<file path="src/rtl/queue_pkg.sv">
// ----------------------------------------------------------------------------
// queue_pkg
// Shared constants and helpers for the queue block.
//   QUEUE_DEFAULT_WIDTH : default payload width in bits
//   QUEUE_DEFAULT_DEPTH : default entry count (power of two, >= 2)
//   clog2()             : ceiling log2, used to size pointers and counters
// ----------------------------------------------------------------------------
package queue_pkg;

  localparam int QUEUE_DEFAULT_WIDTH = 14;
  localparam int QUEUE_DEFAULT_DEPTH = 4;

  // Ceiling log2; clog2(1) = 0, clog2(4) = 2, clog2(5) = 3.
  function automatic int clog2(input int value);
    int result;
    int remaining;
    result    = 0;
    remaining = value - 1;
    while (remaining > 0) begin
      result    = result + 1;
      remaining = remaining >> 1;
    end
    return result;
  endfunction

endpackage

</file>
<file path="src/rtl/queue.sv">
// ----------------------------------------------------------------------------
// queue
// Circular-buffer FIFO with a level/ack push handshake and an edge-detected
// pop acknowledge.
//
// Ports
//   clock      in   sole clock, rising edge
//   reset_n    in   asynchronous active-low reset
//   write      in   [WIDTH] data to enqueue
//   write_en   in   push request, held by the producer until write_ack
//   write_ack  out  push accepted (registered); clears after write_en drops
//   read       out  [WIDTH] head entry, all-zero when empty (combinational)
//   read_en    out  queue non-empty (combinational)
//   read_ack   in   consumer done with head; a rising edge pops one entry
//   count      out  [clog2(DEPTH+1)] occupancy      (QUEUE_STATUS_EN only)
//   full       out  occupancy == DEPTH              (QUEUE_STATUS_EN only)
//
// Configuration
//   QUEUE_STATUS_EN : when defined, adds the count/full status ports.
// ----------------------------------------------------------------------------
module queue
  import queue_pkg::*;
#(
  parameter int WIDTH = QUEUE_DEFAULT_WIDTH,
  parameter int DEPTH = QUEUE_DEFAULT_DEPTH
) (
  input  logic                        clock,
  input  logic                        reset_n,
  input  logic [WIDTH-1:0]            write,
  input  logic                        write_en,
  output logic                        write_ack,
  output logic [WIDTH-1:0]            read,
  output logic                        read_en,
  input  logic                        read_ack
`ifdef QUEUE_STATUS_EN
  ,
  output logic [clog2(DEPTH+1)-1:0]   count,
  output logic                        full
`endif
);

  // DEPTH is a power of two, so PW-bit pointers wrap modulo DEPTH for free.
  localparam int PW = clog2(DEPTH);
  localparam int CW = clog2(DEPTH + 1);

  localparam logic [CW-1:0] COUNT_ZERO = {CW{1'b0}};
  localparam logic [CW-1:0] COUNT_ONE  = CW'(1);
  localparam logic [CW-1:0] COUNT_FULL = CW'(DEPTH);
  localparam logic [PW-1:0] PTR_ZERO   = {PW{1'b0}};
  localparam logic [PW-1:0] PTR_ONE    = PW'(1);

  // Storage is intentionally left out of reset.
  logic [WIDTH-1:0] mem [DEPTH];

  logic [PW-1:0] head;
  logic [PW-1:0] tail;
  logic [CW-1:0] occupancy;
  logic          read_ack_prev;

  logic          not_empty;
  logic          is_full;
  logic          push;
  logic          pop;
  logic          write_ack_next;
  logic [CW-1:0] occupancy_next;
  logic [PW-1:0] head_next;
  logic [PW-1:0] tail_next;

  // Handshake decode: pop on a read_ack rising edge with data present; push
  // on a fresh request when there is room, or when a same-cycle pop frees
  // the slot that tail (== head when full) points at.
  always_comb begin
    not_empty      = (occupancy != COUNT_ZERO);
    is_full        = (occupancy == COUNT_FULL);
    pop            = read_ack & ~read_ack_prev & not_empty;
    push           = write_en & ~write_ack & (~is_full | pop);
    // write_ack latches on acceptance and holds until write_en is released,
    // so one held request produces exactly one push.
    write_ack_next = push | (write_ack & write_en);
  end

  // Next-state for occupancy and pointers.
  always_comb begin
    occupancy_next = occupancy;
    head_next      = head;
    tail_next      = tail;

    case ({push, pop})
      2'b10:   occupancy_next = occupancy + COUNT_ONE;
      2'b01:   occupancy_next = occupancy - COUNT_ONE;
      default: occupancy_next = occupancy;
    endcase

    if (pop) begin
      head_next = head + PTR_ONE;
    end else begin
      head_next = head;
    end

    if (push) begin
      tail_next = tail + PTR_ONE;
    end else begin
      tail_next = tail;
    end
  end

  // Control state registers with asynchronous reset.
  always_ff @(posedge clock or negedge reset_n) begin
    if (!reset_n) begin
      head          <= PTR_ZERO;
      tail          <= PTR_ZERO;
      occupancy     <= COUNT_ZERO;
      write_ack     <= 1'b0;
      read_ack_prev <= 1'b0;
    end else begin
      head          <= head_next;
      tail          <= tail_next;
      occupancy     <= occupancy_next;
      write_ack     <= write_ack_next;
      read_ack_prev <= read_ack;
    end
  end

  // Storage write at the tail slot on an accepted push.
  always_ff @(posedge clock) begin
    if (push) begin
      mem[tail] <= write;
    end
  end

  // Head presentation; reads as zero when nothing is queued.
  always_comb begin
    read_en = not_empty;
    if (not_empty) begin
      read = mem[head];
    end else begin
      read = {WIDTH{1'b0}};
    end
  end

`ifdef QUEUE_STATUS_EN
  // Status taps straight off the registered occupancy.
  always_comb begin
    count = occupancy;
    full  = is_full;
  end
`endif

endmodule

</file>
<file path="config.mk">
export PLATFORM = ihp-sg13g2
export DESIGN_NAME = queue
export DESIGN_NICKNAME = d
export VERILOG_FILES = /design/src/rtl/queue_pkg.sv /design/src/rtl/queue.sv
export SDC_FILE = /design/constraint.sdc
export NUM_CORES = 1
export LEC_CHECK = 0
export BUFFER_PORTS_ARGS = -buffer_cell sg13g2_buf_2
export CORE_MARGIN = 20
export CORE_UTILIZATION = 45
export CTS_CLUSTER_SIZE = 7
export DETAILED_ROUTE_END_ITERATION = 8
export PLACE_DENSITY = 0.65
export SETUP_SLACK_MARGIN = 0.2
export SLEW_MARGIN = 20
export SYNTH_ARGS = -nofsm -noshare
export SYNTH_HDL_FRONTEND = slang
export SYNTH_SLANG_ARGS = --single-unit
</file>
<file path="constraint.sdc">
create_clock -name clock -period 1.5 [get_ports clock]
set_input_delay 0.075 -clock clock [delete_from_list [all_inputs] [get_ports clock]]
set_output_delay 0.075 -clock clock [all_outputs]
set_load 0.02 [all_outputs]
</file>
<file path="ihp-sg13g2_excerpts/config.mk">
# From ihp-sg13g2/config.mk (excerpt)
# A value set with ?= is a default, which the design's own settings replace.
export DONT_USE_CELLS += \
sg13g2_lgcp_1 \
sg13g2_sighold \
sg13g2_slgcp_1 \
sg13g2_dfrbp_2
export MIN_ROUTING_LAYER    ?= Metal2
export MAX_ROUTING_LAYER    ?= Metal5
</file>
<file path="ihp-sg13g2_excerpts/tech.lef">
# From ihp-sg13g2/lef/sg13g2_tech.lef (excerpt)
LAYER Metal1
  TYPE ROUTING ;
  DIRECTION HORIZONTAL ;
  PITCH 0.42 ;
  WIDTH 0.16 ;
END Metal1
LAYER Metal2
  TYPE ROUTING ;
  DIRECTION VERTICAL ;
  PITCH 0.48 ;
  WIDTH 0.20 ;
END Metal2
LAYER Metal3
  TYPE ROUTING ;
  DIRECTION HORIZONTAL ;
  PITCH 0.42 ;
  WIDTH 0.20 ;
END Metal3
LAYER Metal4
  TYPE ROUTING ;
  DIRECTION VERTICAL ;
  PITCH 0.48 ;
  WIDTH 0.20 ;
END Metal4
LAYER Metal5
  TYPE ROUTING ;
  DIRECTION HORIZONTAL ;
  PITCH 0.42 ;
  WIDTH 0.20 ;
END Metal5
# From ihp-sg13g2/lef/sg13g2_stdcell.lef (excerpt)
SITE CoreSite
  CLASS CORE ;
  SIZE 0.48 BY 3.78 ;
END CoreSite
</file>
<file path="ihp-sg13g2_excerpts/setRC.tcl">
# From ihp-sg13g2/setRC.tcl (excerpt)
# Resistance in kohm and capacitance in pF, per um of wire. Final timing uses extracted values instead.
set_layer_rc -layer Metal2 -resistance 2.53519E-03 -capacitance 1.69121E-04
set_layer_rc -layer Metal3 -resistance 1.54329E-03 -capacitance 1.82832E-04
set_layer_rc -layer Metal4 -resistance 6.31424E-04 -capacitance 1.66454E-04
set_layer_rc -layer Metal5 -resistance 6.84051E-04 -capacitance 8.57431E-05
set_wire_rc -signal -resistance 2.07259E-03 -capacitance 1.73072E-04
set_wire_rc -clock -resistance 2.48603E-03 -capacitance 1.44812E-04
</file>
<file path="ihp-sg13g2_excerpts/cells.lib">
/* An excerpt, not the whole library; the values are those that the flow read. It holds, for a
   selection of cell families, the type with the most instances after synthesis of run 1. Some cells
   of the worst setup path after synthesis of run 1 are included. Some of that path's arcs have
   their delay table, in full. Further tables are examples, with their first few index points only.
   Everything else is left out. */
/* ihp-sg13g2/lib/sg13g2_stdcell_typ_1p20V_25C.lib */
library (sg13g2_stdcell_typ_1p20V_25C) {
  delay_model : table_lookup;
  capacitive_load_unit (1,pf);
  leakage_power_unit : "1pW";
  time_unit : "1ns";
  voltage_unit : "1V";
  input_threshold_pct_fall : 50;
  input_threshold_pct_rise : 50;
  nom_temperature : 25;
  nom_voltage : 1.2;
  output_threshold_pct_fall : 50;
  output_threshold_pct_rise : 50;
  slew_lower_threshold_pct_fall : 20;
  slew_lower_threshold_pct_rise : 20;
  slew_upper_threshold_pct_fall : 80;
  slew_upper_threshold_pct_rise : 80;
  operating_conditions (sg13g2_stdcell_typ_1p20V_25C) {
    process : 1;
    temperature : 25;
    voltage : 1.2;
  }
  power_lut_template (POWER_7x7ds1) {
    variable_1 : input_transition_time;
    variable_2 : total_output_net_capacitance;
  }
  lu_table_template (TIMING_DELAY_7x7ds1) {
    variable_1 : input_net_transition;
    variable_2 : total_output_net_capacitance;
  }
  power_lut_template (passive_POWER_7x1ds1) {
    variable_1 : input_transition_time;
  }
  cell (sg13g2_buf_4) {
    area : 14.5152;
    cell_leakage_power : 337.354;
    pin (X) {
      direction : "output";
      function : "A";
    }
    pin (A) {
      direction : "input";
      capacitance : 0.00370215;
    }
  }
  cell (sg13g2_buf_8) {
    area : 23.5872;
    pin (X) {
      direction : "output";
      function : "A";
      timing () {
        related_pin : "A";
        timing_sense : positive_unate;
        timing_type : combinational;
        cell_rise (TIMING_DELAY_7x7ds1) {
          index_1 ("0.0186, 0.0966, 0.174, 0.3294, 0.6408, 1.263, 2.5074");
          index_2 ("0.001, 0.1872, 0.312, 0.5184, 0.864, 1.44, 2.4");
          values ( \
            "0.0558704, 0.128711, 0.172578, 0.244419, 0.365035, 0.565099, 0.898737", \
            "0.0936785, 0.167695, 0.211413, 0.283443, 0.403843, 0.604508, 0.938082", \
            "0.118276, 0.194256, 0.23788, 0.309986, 0.430223, 0.630608, 0.964049", \
            "0.153844, 0.234287, 0.277558, 0.348997, 0.468887, 0.668695, 1.00243", \
            "0.202884, 0.292883, 0.335451, 0.406911, 0.526009, 0.725633, 1.05896", \
            "0.269509, 0.377137, 0.419155, 0.489546, 0.608051, 0.806617, 1.13888", \
            "0.359444, 0.487487, 0.536873, 0.606497, 0.725066, 0.923544, 1.25452" \
          );
        }
      }
    }
    pin (A) {
      direction : "input";
      capacitance : 0.00856578;
    }
  }
  cell (sg13g2_dfrbpq_1) {
    area : 48.9888;
    cell_leakage_power : 510.516;
    pin (Q) {
      direction : "output";
      function : "IQ";
    }
    pin (CLK) {
      direction : "input";
      capacitance : 0.00276968;
      internal_power () {
        rise_power (passive_POWER_7x1ds1) {
          index_1 ("0.0186, 0.0966, 0.174");
          values ( \
            "0.0110468, 0.0106605, 0.0106869" \
          );
        }
      }
    }
    pin (D) {
      direction : "input";
      capacitance : 0.00141962;
    }
    pin (RESET_B) {
      direction : "input";
      capacitance : 0.00508666;
    }
    ff (IQ,IQN) {
      clear : "RESET_B'";
      clocked_on : "CLK";
      next_state : "D";
    }
  }
  cell (sg13g2_inv_1) {
    area : 5.4432;
    cell_leakage_power : 63.0032;
    pin (Y) {
      direction : "output";
      function : "!(A)";
    }
    pin (A) {
      direction : "input";
      capacitance : 0.00286745;
    }
  }
  cell (sg13g2_mux2_1) {
    area : 18.144;
    cell_leakage_power : 246.339;
    pin (X) {
      direction : "output";
      function : "(!S*A0)+(S*A1)";
      internal_power () {
        related_pin : "S";
        rise_power (POWER_7x7ds1) {
          index_1 ("0.0186, 0.0966, 0.174");
          index_2 ("0.001, 0.0234");
          values ( \
            "0.00907677, 0.00945737", \
            "0.00898543, 0.00934673", \
            "0.00895423, 0.00924473" \
          );
        }
      }
    }
    pin (A0) {
      direction : "input";
      capacitance : 0.00278055;
    }
    pin (A1) {
      direction : "input";
      capacitance : 0.00288461;
    }
    pin (S) {
      direction : "input";
      capacitance : 0.00505031;
    }
  }
  cell (sg13g2_nand2b_2) {
    area : 14.5152;
    pin (Y) {
      direction : "output";
      function : "!(!A_N*B)";
      timing () {
        related_pin : "A_N";
        timing_sense : positive_unate;
        timing_type : combinational;
        cell_fall (TIMING_DELAY_7x7ds1) {
          index_1 ("0.0186, 0.0966, 0.174, 0.3294, 0.6408, 1.263, 2.5074");
          index_2 ("0.001, 0.0468, 0.078, 0.1296, 0.216, 0.36, 0.6");
          values ( \
            "0.0842136, 0.188233, 0.254974, 0.364938, 0.548765, 0.855287, 1.36588", \
            "0.122387, 0.226631, 0.293458, 0.40356, 0.587554, 0.894106, 1.40512", \
            "0.148539, 0.254066, 0.320917, 0.431082, 0.615266, 0.92166, 1.43262", \
            "0.18721, 0.295218, 0.362141, 0.472347, 0.656424, 0.963047, 1.47398", \
            "0.240283, 0.354225, 0.421262, 0.53126, 0.715459, 1.02227, 1.53309", \
            "0.305728, 0.43165, 0.497936, 0.608675, 0.79228, 1.09934, 1.60973", \
            "0.386684, 0.53154, 0.601177, 0.71073, 0.894434, 1.20021, 1.71059" \
          );
        }
      }
    }
    pin (A_N) {
      direction : "input";
      capacitance : 0.00219968;
    }
    pin (B) {
      direction : "input";
      capacitance : 0.00561566;
    }
  }
  cell (sg13g2_nor2b_1) {
    area : 9.072;
    cell_leakage_power : 130.258;
    pin (Y) {
      direction : "output";
      function : "!(A+!B_N)";
    }
    pin (A) {
      direction : "input";
      capacitance : 0.00292348;
    }
    pin (B_N) {
      direction : "input";
      capacitance : 0.00226593;
    }
  }
}
</file>
# Word-level counts from Yosys, hierarchy flattened
# Memory sizes are Yosys's and may differ from the RTL's.
# Index checks and enable logic that the tools add are counted.
[totals]
wordCells = 29
out_inout_bits = 16
ff_bits = 9
memories = 1
inputBits = 18
mem_bits_rw = 56
[op_classes]
n_reduce_logical = 2
n_eq_ne = 3
bitwise_logic = 10
mux = 4
add_sub_neg = 4
[mem_list]
columns = ["name", "depth", "width", "rd", "rd_clocked_by_memory_dff", "write_ports", "line_no", "text"]
rows = [
  ["mem", 4, 14, 1, 0, 1, "queue.sv:53", "logic [WIDTH-1:0] mem [DEPTH];"],
]
[op_table]
columns = ["operator", "n"]
rows = [
  ["14-bit 2-to-1 mux", 1],
  ["3-bit one-hot mux with 2 select lines", 1],
  ["1-bit bitwise AND", 5],
  ["2-bit by 1-bit adder with 2-bit output, second input constant", 2],
  ["3-bit by 1-bit adder with 3-bit output, second input constant", 1],
  ["3-bit == test, second input constant", 1],
  ["1-bit inverter", 3],
  ["3-bit nonzero test", 1],
  ["3-bit by 1-bit subtractor with 3-bit output, second input constant", 1],
  ["2-bit by 1-bit == test with 1-bit output, second input constant", 1],
  ["2-bit == test, second input constant", 1],
  ["1-bit 2-to-1 mux", 2],
  ["1-bit bitwise OR", 2],
  ["2-bit nonzero test", 1],
]

# Depth between registers and ports, before layout
# Gate-level depths: netlist of run 1.
[depth]
ltp_word = 7
ltp_mapped = 8
ltp_nobuf = 4

# Worst setup path before layout of run 1
# Ideal clock, no wire load.
[synth_path]
kind = "register to register"
startpoint = "reg read_ack_prev"
endpoint = "mem mem[0][10] (netlist bit)"
path_stages_with_launch = 8
setup_ns = 0.122
setup_slack_ns = 0.449
required_time_ns = 1.378
arrival_time_ns = 0.930
cell_sequence = "dfrbpq_1 -> nand2b_2 -> nand3_1 -> buf_4 -> and4_1 -> buf_8 -> buf_16 -> mux2_1"
[synth_via]
elab_chain_cells = 7
[synth_lines]
columns = ["item", "line_no", "text"]
rows = [
  ["start, declared", "queue.sv:58", "logic read_ack_prev;"],
  ["start signal, assigned", "queue.sv:120", "read_ack_prev <= read_ack;"],
  ["1-bit inverter", "queue.sv:75", "pop = read_ack & ~read_ack_prev & not_empty;"],
  ["1-bit bitwise AND (2 in series)", "queue.sv:75", ""],
  ["1-bit bitwise OR", "queue.sv:76", "push = write_en & ~write_ack & (~is_full | pop);"],
  ["1-bit bitwise AND", "queue.sv:76", ""],
  ["1-bit 2-to-1 mux", "queue.sv:126", "if (push) begin"],
  ["1-bit 2-to-1 mux (not written as such)", "queue.sv:127", "mem[tail] <= write;"],
  ["end, declared", "queue.sv:53", ""],
]
# Every way passes these cells.

# Worst setup path after layout of run 1
[layout_path]
startpoint = "reg head[0]"
endpoint = "out read[12]"
[layout_via]
elab_chain_cells = 2
[layout_lines]
columns = ["item", "line_no", "text"]
rows = [
  ["start, declared", "queue.sv:55", "logic [PW-1:0] head;"],
  ["start signal, assigned", "queue.sv:116", "head <= head_next;"],
  ["memory read 4 x 14 bit", "--", ""],
  ["14-bit 2-to-1 mux", "queue.sv:134", "if (not_empty) begin"],
  ["end, declared", "queue.sv:32", "output logic [WIDTH-1:0] read,"],
]
# Every way passes these cells.

# Use of the excerpt's cells after synthesis of run 1
[synth_cell_usage]
columns = ["cell", "n", "total_area_um2"]
rows = [
  ["dfrbpq_1", 65, 3184.3],
  ["mux2_1", 56, 1016.1],
  ["nor2b_1", 15, 136.1],
  ["buf_4", 6, 87.1],
  ["inv_1", 6, 32.7],
  ["buf_8", 1, 23.6],
  ["nand2b_2", 1, 14.5],
  ["types not in the excerpt (23)", 60, 1137.6],
  ["total", 210, 5631.9],
]

# Slew, load and delay along the worst setup path after synthesis of run 1
# Ideal clock, no wire load.
[synth_launch]
kind = "register to register"
launch_clk_at_ns = 0.0000
[synth_path_arcs]
columns = ["cell", "pins", "edges", "in_slew_ns", "load_pF", "arc_delay_ns", "t_out_ns"]
rows = [
  ["dfrbpq_1", "CLK->Q", "rise->fall", 0.0000, 0.0050, 0.1551, 0.1551],
  ["nand2b_2", "A_N->Y", "fall->fall", 0.0260, 0.0199, 0.1308, 0.2860],
  ["nand3_1", "C->Y", "fall->rise", 0.0730, 0.0039, 0.0620, 0.3479],
  ["buf_4", "A->X", "rise->rise", 0.0459, 0.0215, 0.1023, 0.4502],
  ["and4_1", "C->X", "rise->rise", 0.0396, 0.0087, 0.1720, 0.6222],
  ["buf_8", "A->X", "rise->rise", 0.0607, 0.0377, 0.0908, 0.7130],
  ["buf_16", "A->X", "rise->rise", 0.0339, 0.0510, 0.0733, 0.7862],
  ["mux2_1", "S->X", "rise->fall", 0.0272, 0.0014, 0.1436, 0.9298],
]
[synth_path_end]
arrival_time_ns = 0.9298
required_time_ns = 1.3784
setup_slack_ns = 0.4485

==> results of run 1 <==
==> cell families after synthesis <==
group	share of synthesized area
AOI/OAI and AO/OA	0.0122
other	0.00129
muxes	0.275
and+or+nand+nor	0.0686
DFF	0.565
xor gates and xnor gates	0.0129
buffers and inverters	0.0644
==> repair_timing <==
action                                  4_1_cts  5_1_grt
resized for setup                             5        4
endpoints found under the setup margin       15       31
hold endpoints to repair                     62        0
setup buffers                                 2        3
hold buffers                                 17        0
pin swaps                                     1        1
==> cell type report <==
cell class / instances / area share
multi-input combinational: 122 / 0.297
clock inverter: 15 / 0.0117
inverter: 6 / 0.00466
timing repair buffer: 75 / 0.118
sequential: 65 / 0.455
clock buffer: 17 / 0.0560
tie: 56 / 0.0580
==> sequential cells by signal (all words and copies together) (netlist names) <==
register and cells:
head 2, write_ack 1, mem 56, tail 2
occupancy 3, read_ack_prev 1
==> report_power, final <==
part / switching [mW] / internal [mW]
Combinational: 0.822 / 1.37
Sequential: 0.348 / 3.49
Clock: 0.499 / 0.832
Total: 1.67 / 5.69
==> worst paths after layout <==
kind,startpoint,endpoint,cells past startpoint
worst max-delay path,head[0]$_DFFE_PN0P_,read[12],4
worst min-delay path,read_ack,read_ack_prev$_DFF_PN0_,2
worst max register to register,read_ack_prev$_DFF_PN0_,mem[1][6]$_DFFE_PP_,5
worst min register to register,tail[1]$_DFFE_PN0P_,tail[1]$_DFFE_PN0P_,1
max in group asynchronous,reset_n,tail[0]$_DFFE_PN0P_,3
min in group asynchronous,reset_n,occupancy[0]$_DFFE_PN0P_,2
==> Yosys cell counts, types with 2 or more instances <==
library cell  count  area [um2]
nand3_1           5        45.4
nor3_1            2        18.1
nand2_1           3        21.8
and2_1            2        18.1
nor2_1            2        14.5
nor2b_1          15         136
o21ai_1           5        45.4
buf_1             4        29.0
xnor2_1           4        58.1
mux4_1           14         533
inv_1             6        32.7
buf_4             6        87.1
nand4_1           3        32.7
mux2_1           56        1020
dfrbpq_1         65        3180
buf_16            4         181
==> per-layer routing <==
metal | global-route usage | routed length (um)
Metal3 | 0.0885 | 3860
Metal2 | 0.131 | 4630
Metal4 | 0 | 86
Metal5 | 0 | 0
==> worst max-delay path: stages, from the launching register on <==
cell and delay [ns]:
dfrbpq_2 0.29, buf_8 0.15, mux4_1 0.22, nor2b_1 0.08
buf_2 0.10
==> impl_metrics.ini, run 1 <==
[global_route]
grt_use_total = 0.0537
antenna_found_initial = 0
grt_max_degree = 17
grt_pass1_vias = 2094
grt_first_pass_wirelength_mm = 13.7
grt-ovfl-total = 0

[route]
wl_per_cell_um = 24.1
drtIter0Drc = 78
via_per_inst = 5.19
via_count = 1846
first_pass_iters = 4
ant_nets = 0
drc_errors = 0
totalWireLength_mm = 8.57

[placed_design]
post-place-cells = 302
portBuffers = 33
place_ws_ns = 0.279
dp_hpwl_mm = 6.24
place_area_um2 = 6180
routabilityCongestion = 0.485

[clock_network]
cts_made_buffers = 17
clk_path_buf_depth = 2
clock_latency_ns = 0.33
cts_max_level = 4
tritoncts = done
cts-root-buf = buf_4
cts.sinks = 65
clkTransAtPathRegs_ns = 0.03

[floorplan]
initial_utilization = 0.478
die-area_um2 = 23100
taps = 0
die_w_um = 152
pin_count = 34
placementRows = 28
core_um2 = 11800
die_h_um = 152

[sta]
fmax_mhz = 803
maxSlewHeadroom = 0.904
fin_worst_skew_ns = 0.00268
fin_hold_ws_ns = 0.243
finalCritPeriodShare = 0.830
worst_pin_slew_ns = 0.240
setup_slack_ns = 0.255
drv_fanout = 1
rsz0062_at_grt = yes
post-route-min-period_ns = 1.25
finalSetupViolCount = 0
slew_viol_final = 0
tns_ns = 0
hold_violations = 0

[worst_setup_path]
rrSetupSlack_ns = 0.27
cp-end-kind = output pin
setup.worst_path.start_class = flip-flop
path_class = flip-flop to output pin
required_ns = 1.42
cp.arrival_ns = 1.17
critPathMaxFanout = 6

[finish]
final_cell_mix = dfrbpq_1, mux2_1, tiehi
multi_input_area_um2 = 2080
fin_cells = 356
antenna-diode-count = 0
fill_cells = 587
final_common_cell = dfrbpq_1
nets = 361
postLayoutCellArea_um2 = 7000
syn_to_final_growth_pct = 24.3
finish.utilization = 0.594
drive_gt1_frac = 0.185
seqCellArea_um2 = 3190

[outcome]
violations = max-fanout violations
status = complete, but fails checks

[pwr]
p_leak_nw = 350
vdd_drop_max_mv = 10.2
pwr_density_cell_nw_per_um2 = 1050
finalPower_mw = 7.36

[synthesis]
ys_seq_area_frac = 0.565
synthCells = 210
syn_area_um2 = 5630
syn_avg_cell_area_um2 = 26.8
synth.distinct_cells = 30
yosysWarnings = 1
synth-seq-cells = 65
synthFlopType = dfrbpq_1

[run]
maxCapViolations = 0

[min_path]
hp-class = input port to flip-flop
No activity file was read; power rests on OpenSTA's default activity.
==> inputs of run 2 (changes only) <==
==> constraint.sdc (replaced) <==
create_clock -name clock -period 1.2 [get_ports clock]
set_input_delay 0.06 -clock clock [delete_from_list [all_inputs] [get_ports clock]]
set_output_delay 0.06 -clock clock [all_outputs]
set_load 0.02 [all_outputs]
==> run 2 against run 1 <==
  * The flow still finishes with violations (max-fanout violations)
  * Final cell count rose by 4.5%
  * Global-route usage rose by 0.27 points
  * Die area did not move
  * Combinational power rose by 79%
  * Via count rose by 7.5%
  * Non-clock buffer count rose by 16
  * Utilization rose by 5.8 points
  * Worst setup slack got worse by 0.21 ns
  * Clock skew barely moved
  * Wire length rose by 9.9%
  * Clock power rose by 27%
  * Register-to-register slack got worse by 0.21 ns
==> impl_metrics.ini, run 2 (synthesis results as in run 1) <==
[outcome]
status = complete, but fails checks
violations = max-fanout violations

[placed_design]
portBuffers = 33
place_area_um2 = 6210
dp_hpwl_mm = 6.22
routabilityCongestion = 0.492
place_ws_ns = 0.0632
post-place-cells = 305

[clock_network]
cts_max_level = 4
cts_made_buffers = 17
clock_latency_ns = 0.33
clkTransAtPathRegs_ns = 0.03
clk_path_buf_depth = 2
cts.sinks = 65
cts-root-buf = buf_4
tritoncts = done

[sta]
tns_ns = 0
fin_worst_skew_ns = 0.00293
finalCritPeriodShare = 0.959
drv_fanout = 1
post-route-min-period_ns = 1.15
rsz0062_at_grt = yes
hold_violations = 0
fmax_mhz = 869
worst_pin_slew_ns = 0.249
finalSetupViolCount = 0
slew_viol_final = 0
setup_slack_ns = 0.0488
maxSlewHeadroom = 0.901
fin_hold_ws_ns = 0.0845

[finish]
final_cell_mix = dfrbpq_1, mux2_1, tiehi
nets = 377
finish.utilization = 0.653
regMostFlops = mem
syn_to_final_growth_pct = 36.6
fin_cells = 372
postLayoutCellArea_um2 = 7690
largest_reg_flops = 56
reg_top3 = mem: 56 flops, occupancy: 3 flops
drive_gt1_frac = 0.261
antenna-diode-count = 0
final_common_cell = dfrbpq_1

[pwr]
pwr_density_cell_nw_per_um2 = 1350
p_leak_nw = 333
finalPower_mw = 10.4
vdd_drop_max_mv = 21.9

[global_route]
grt_pass1_vias = 2192
antenna_found_initial = 0
grt-ovfl-total = 0
grt_use_total = 0.0564
grt_max_degree = 17
grt_first_pass_wirelength_mm = 14.3

[run]
maxCapViolations = 0

[worst_setup_path]
cp-end-kind = output pin
cp.arrival_ns = 1.09
setup.worst_path.start_class = flip-flop
critPathMaxFanout = 3
required_ns = 1.14
path_class = flip-flop to output pin

[route]
via_count = 1984
drc_errors = 0
ant_nets = 0
first_pass_iters = 4
via_per_inst = 5.33
drtIter0Drc = 62
totalWireLength_mm = 9.42
wl_per_cell_um = 25.3

[floorplan]
die_h_um = 152
core_um2 = 11800
placementRows = 28
pin_count = 34
die-area_um2 = 23100
die_w_um = 152
taps = 0
initial_utilization = 0.478

[min_path]
hp-class = input port to flip-flop
==> run 2: cell types whose count changed in the layout (fill, tap and decap cells not counted), sizes merged <==
cell,delta
buf,+16
==> run 2: timing repair <==
| action | 4_1_cts | 5_1_grt |
|---|---|---|
| setup endpoints to repair | 72 | 75 |
| setup buffers | 12 | 6 |
| hold buffers | 17 | 0 |
| resized for setup | 48 | 25 |
| pin swaps | 4 | 5 |
| endpoints found under the hold margin | 59 | 0 |
==> run 2: final cells by class <==
type	instances	area, um2
clock buffers	17	392
clock inverters	15	81.6
fillers	513	4100
inverters	6	45.4
multi-input cells	122	2120
flip-flops and latches	65	3190
tie cells	56	406
repair buffers	91	1460
==> run 2: worst paths after layout <==
check                                    startpoint                        to  slack (ns)  cells past startpoint
setup / recovery                head[0]$_DFFE_PN0P_                  read[13]        0.05                      4
min in group asynchronous                   reset_n  occupancy[0]$_DFFE_PN0P_        0.27                      2
setup reg to reg           occupancy[2]$_DFFE_PN0P_       mem[2][9]$_DFFE_PP_        0.06                      6
hold reg to reg                mem[2][13]$_DFFE_PP_      mem[2][13]$_DFFE_PP_        0.32                      1
max in group asynchronous                   reset_n       head[1]$_DFFE_PN0P_        0.62                      3
hold / removal                             read_ack  occupancy[0]$_DFFE_PN0P_        0.08                      4
==> run 2: power by group <==
| group | total [mW] | internal, mW | switching [mW] |
|---|---|---|---|
| logic | 3.91 | 2.62 | 1.28 |
| registers | 4.79 | 4.37 | 0.421 |
| clock network | 1.69 | 1.04 | 0.649 |
==> run 2: metal layers <==
layer,part of all wire,GRT usage,up-vias,wire [um]
Metal1,-,-,1074,-
Metal2,0.58,0.145,882,5430
Metal3,0.41,0.0873,28,3830
Metal4,0.017,0,0,160
Metal5,0,0,-,0
==> run 2: worst max-delay path, stage by stage, from the launching register on <==
cell and delay, ns:
dfrbpq_2 0.24, buf_8 0.11, mux4_1 0.23, nor2b_2 0.10
buf_8 0.08
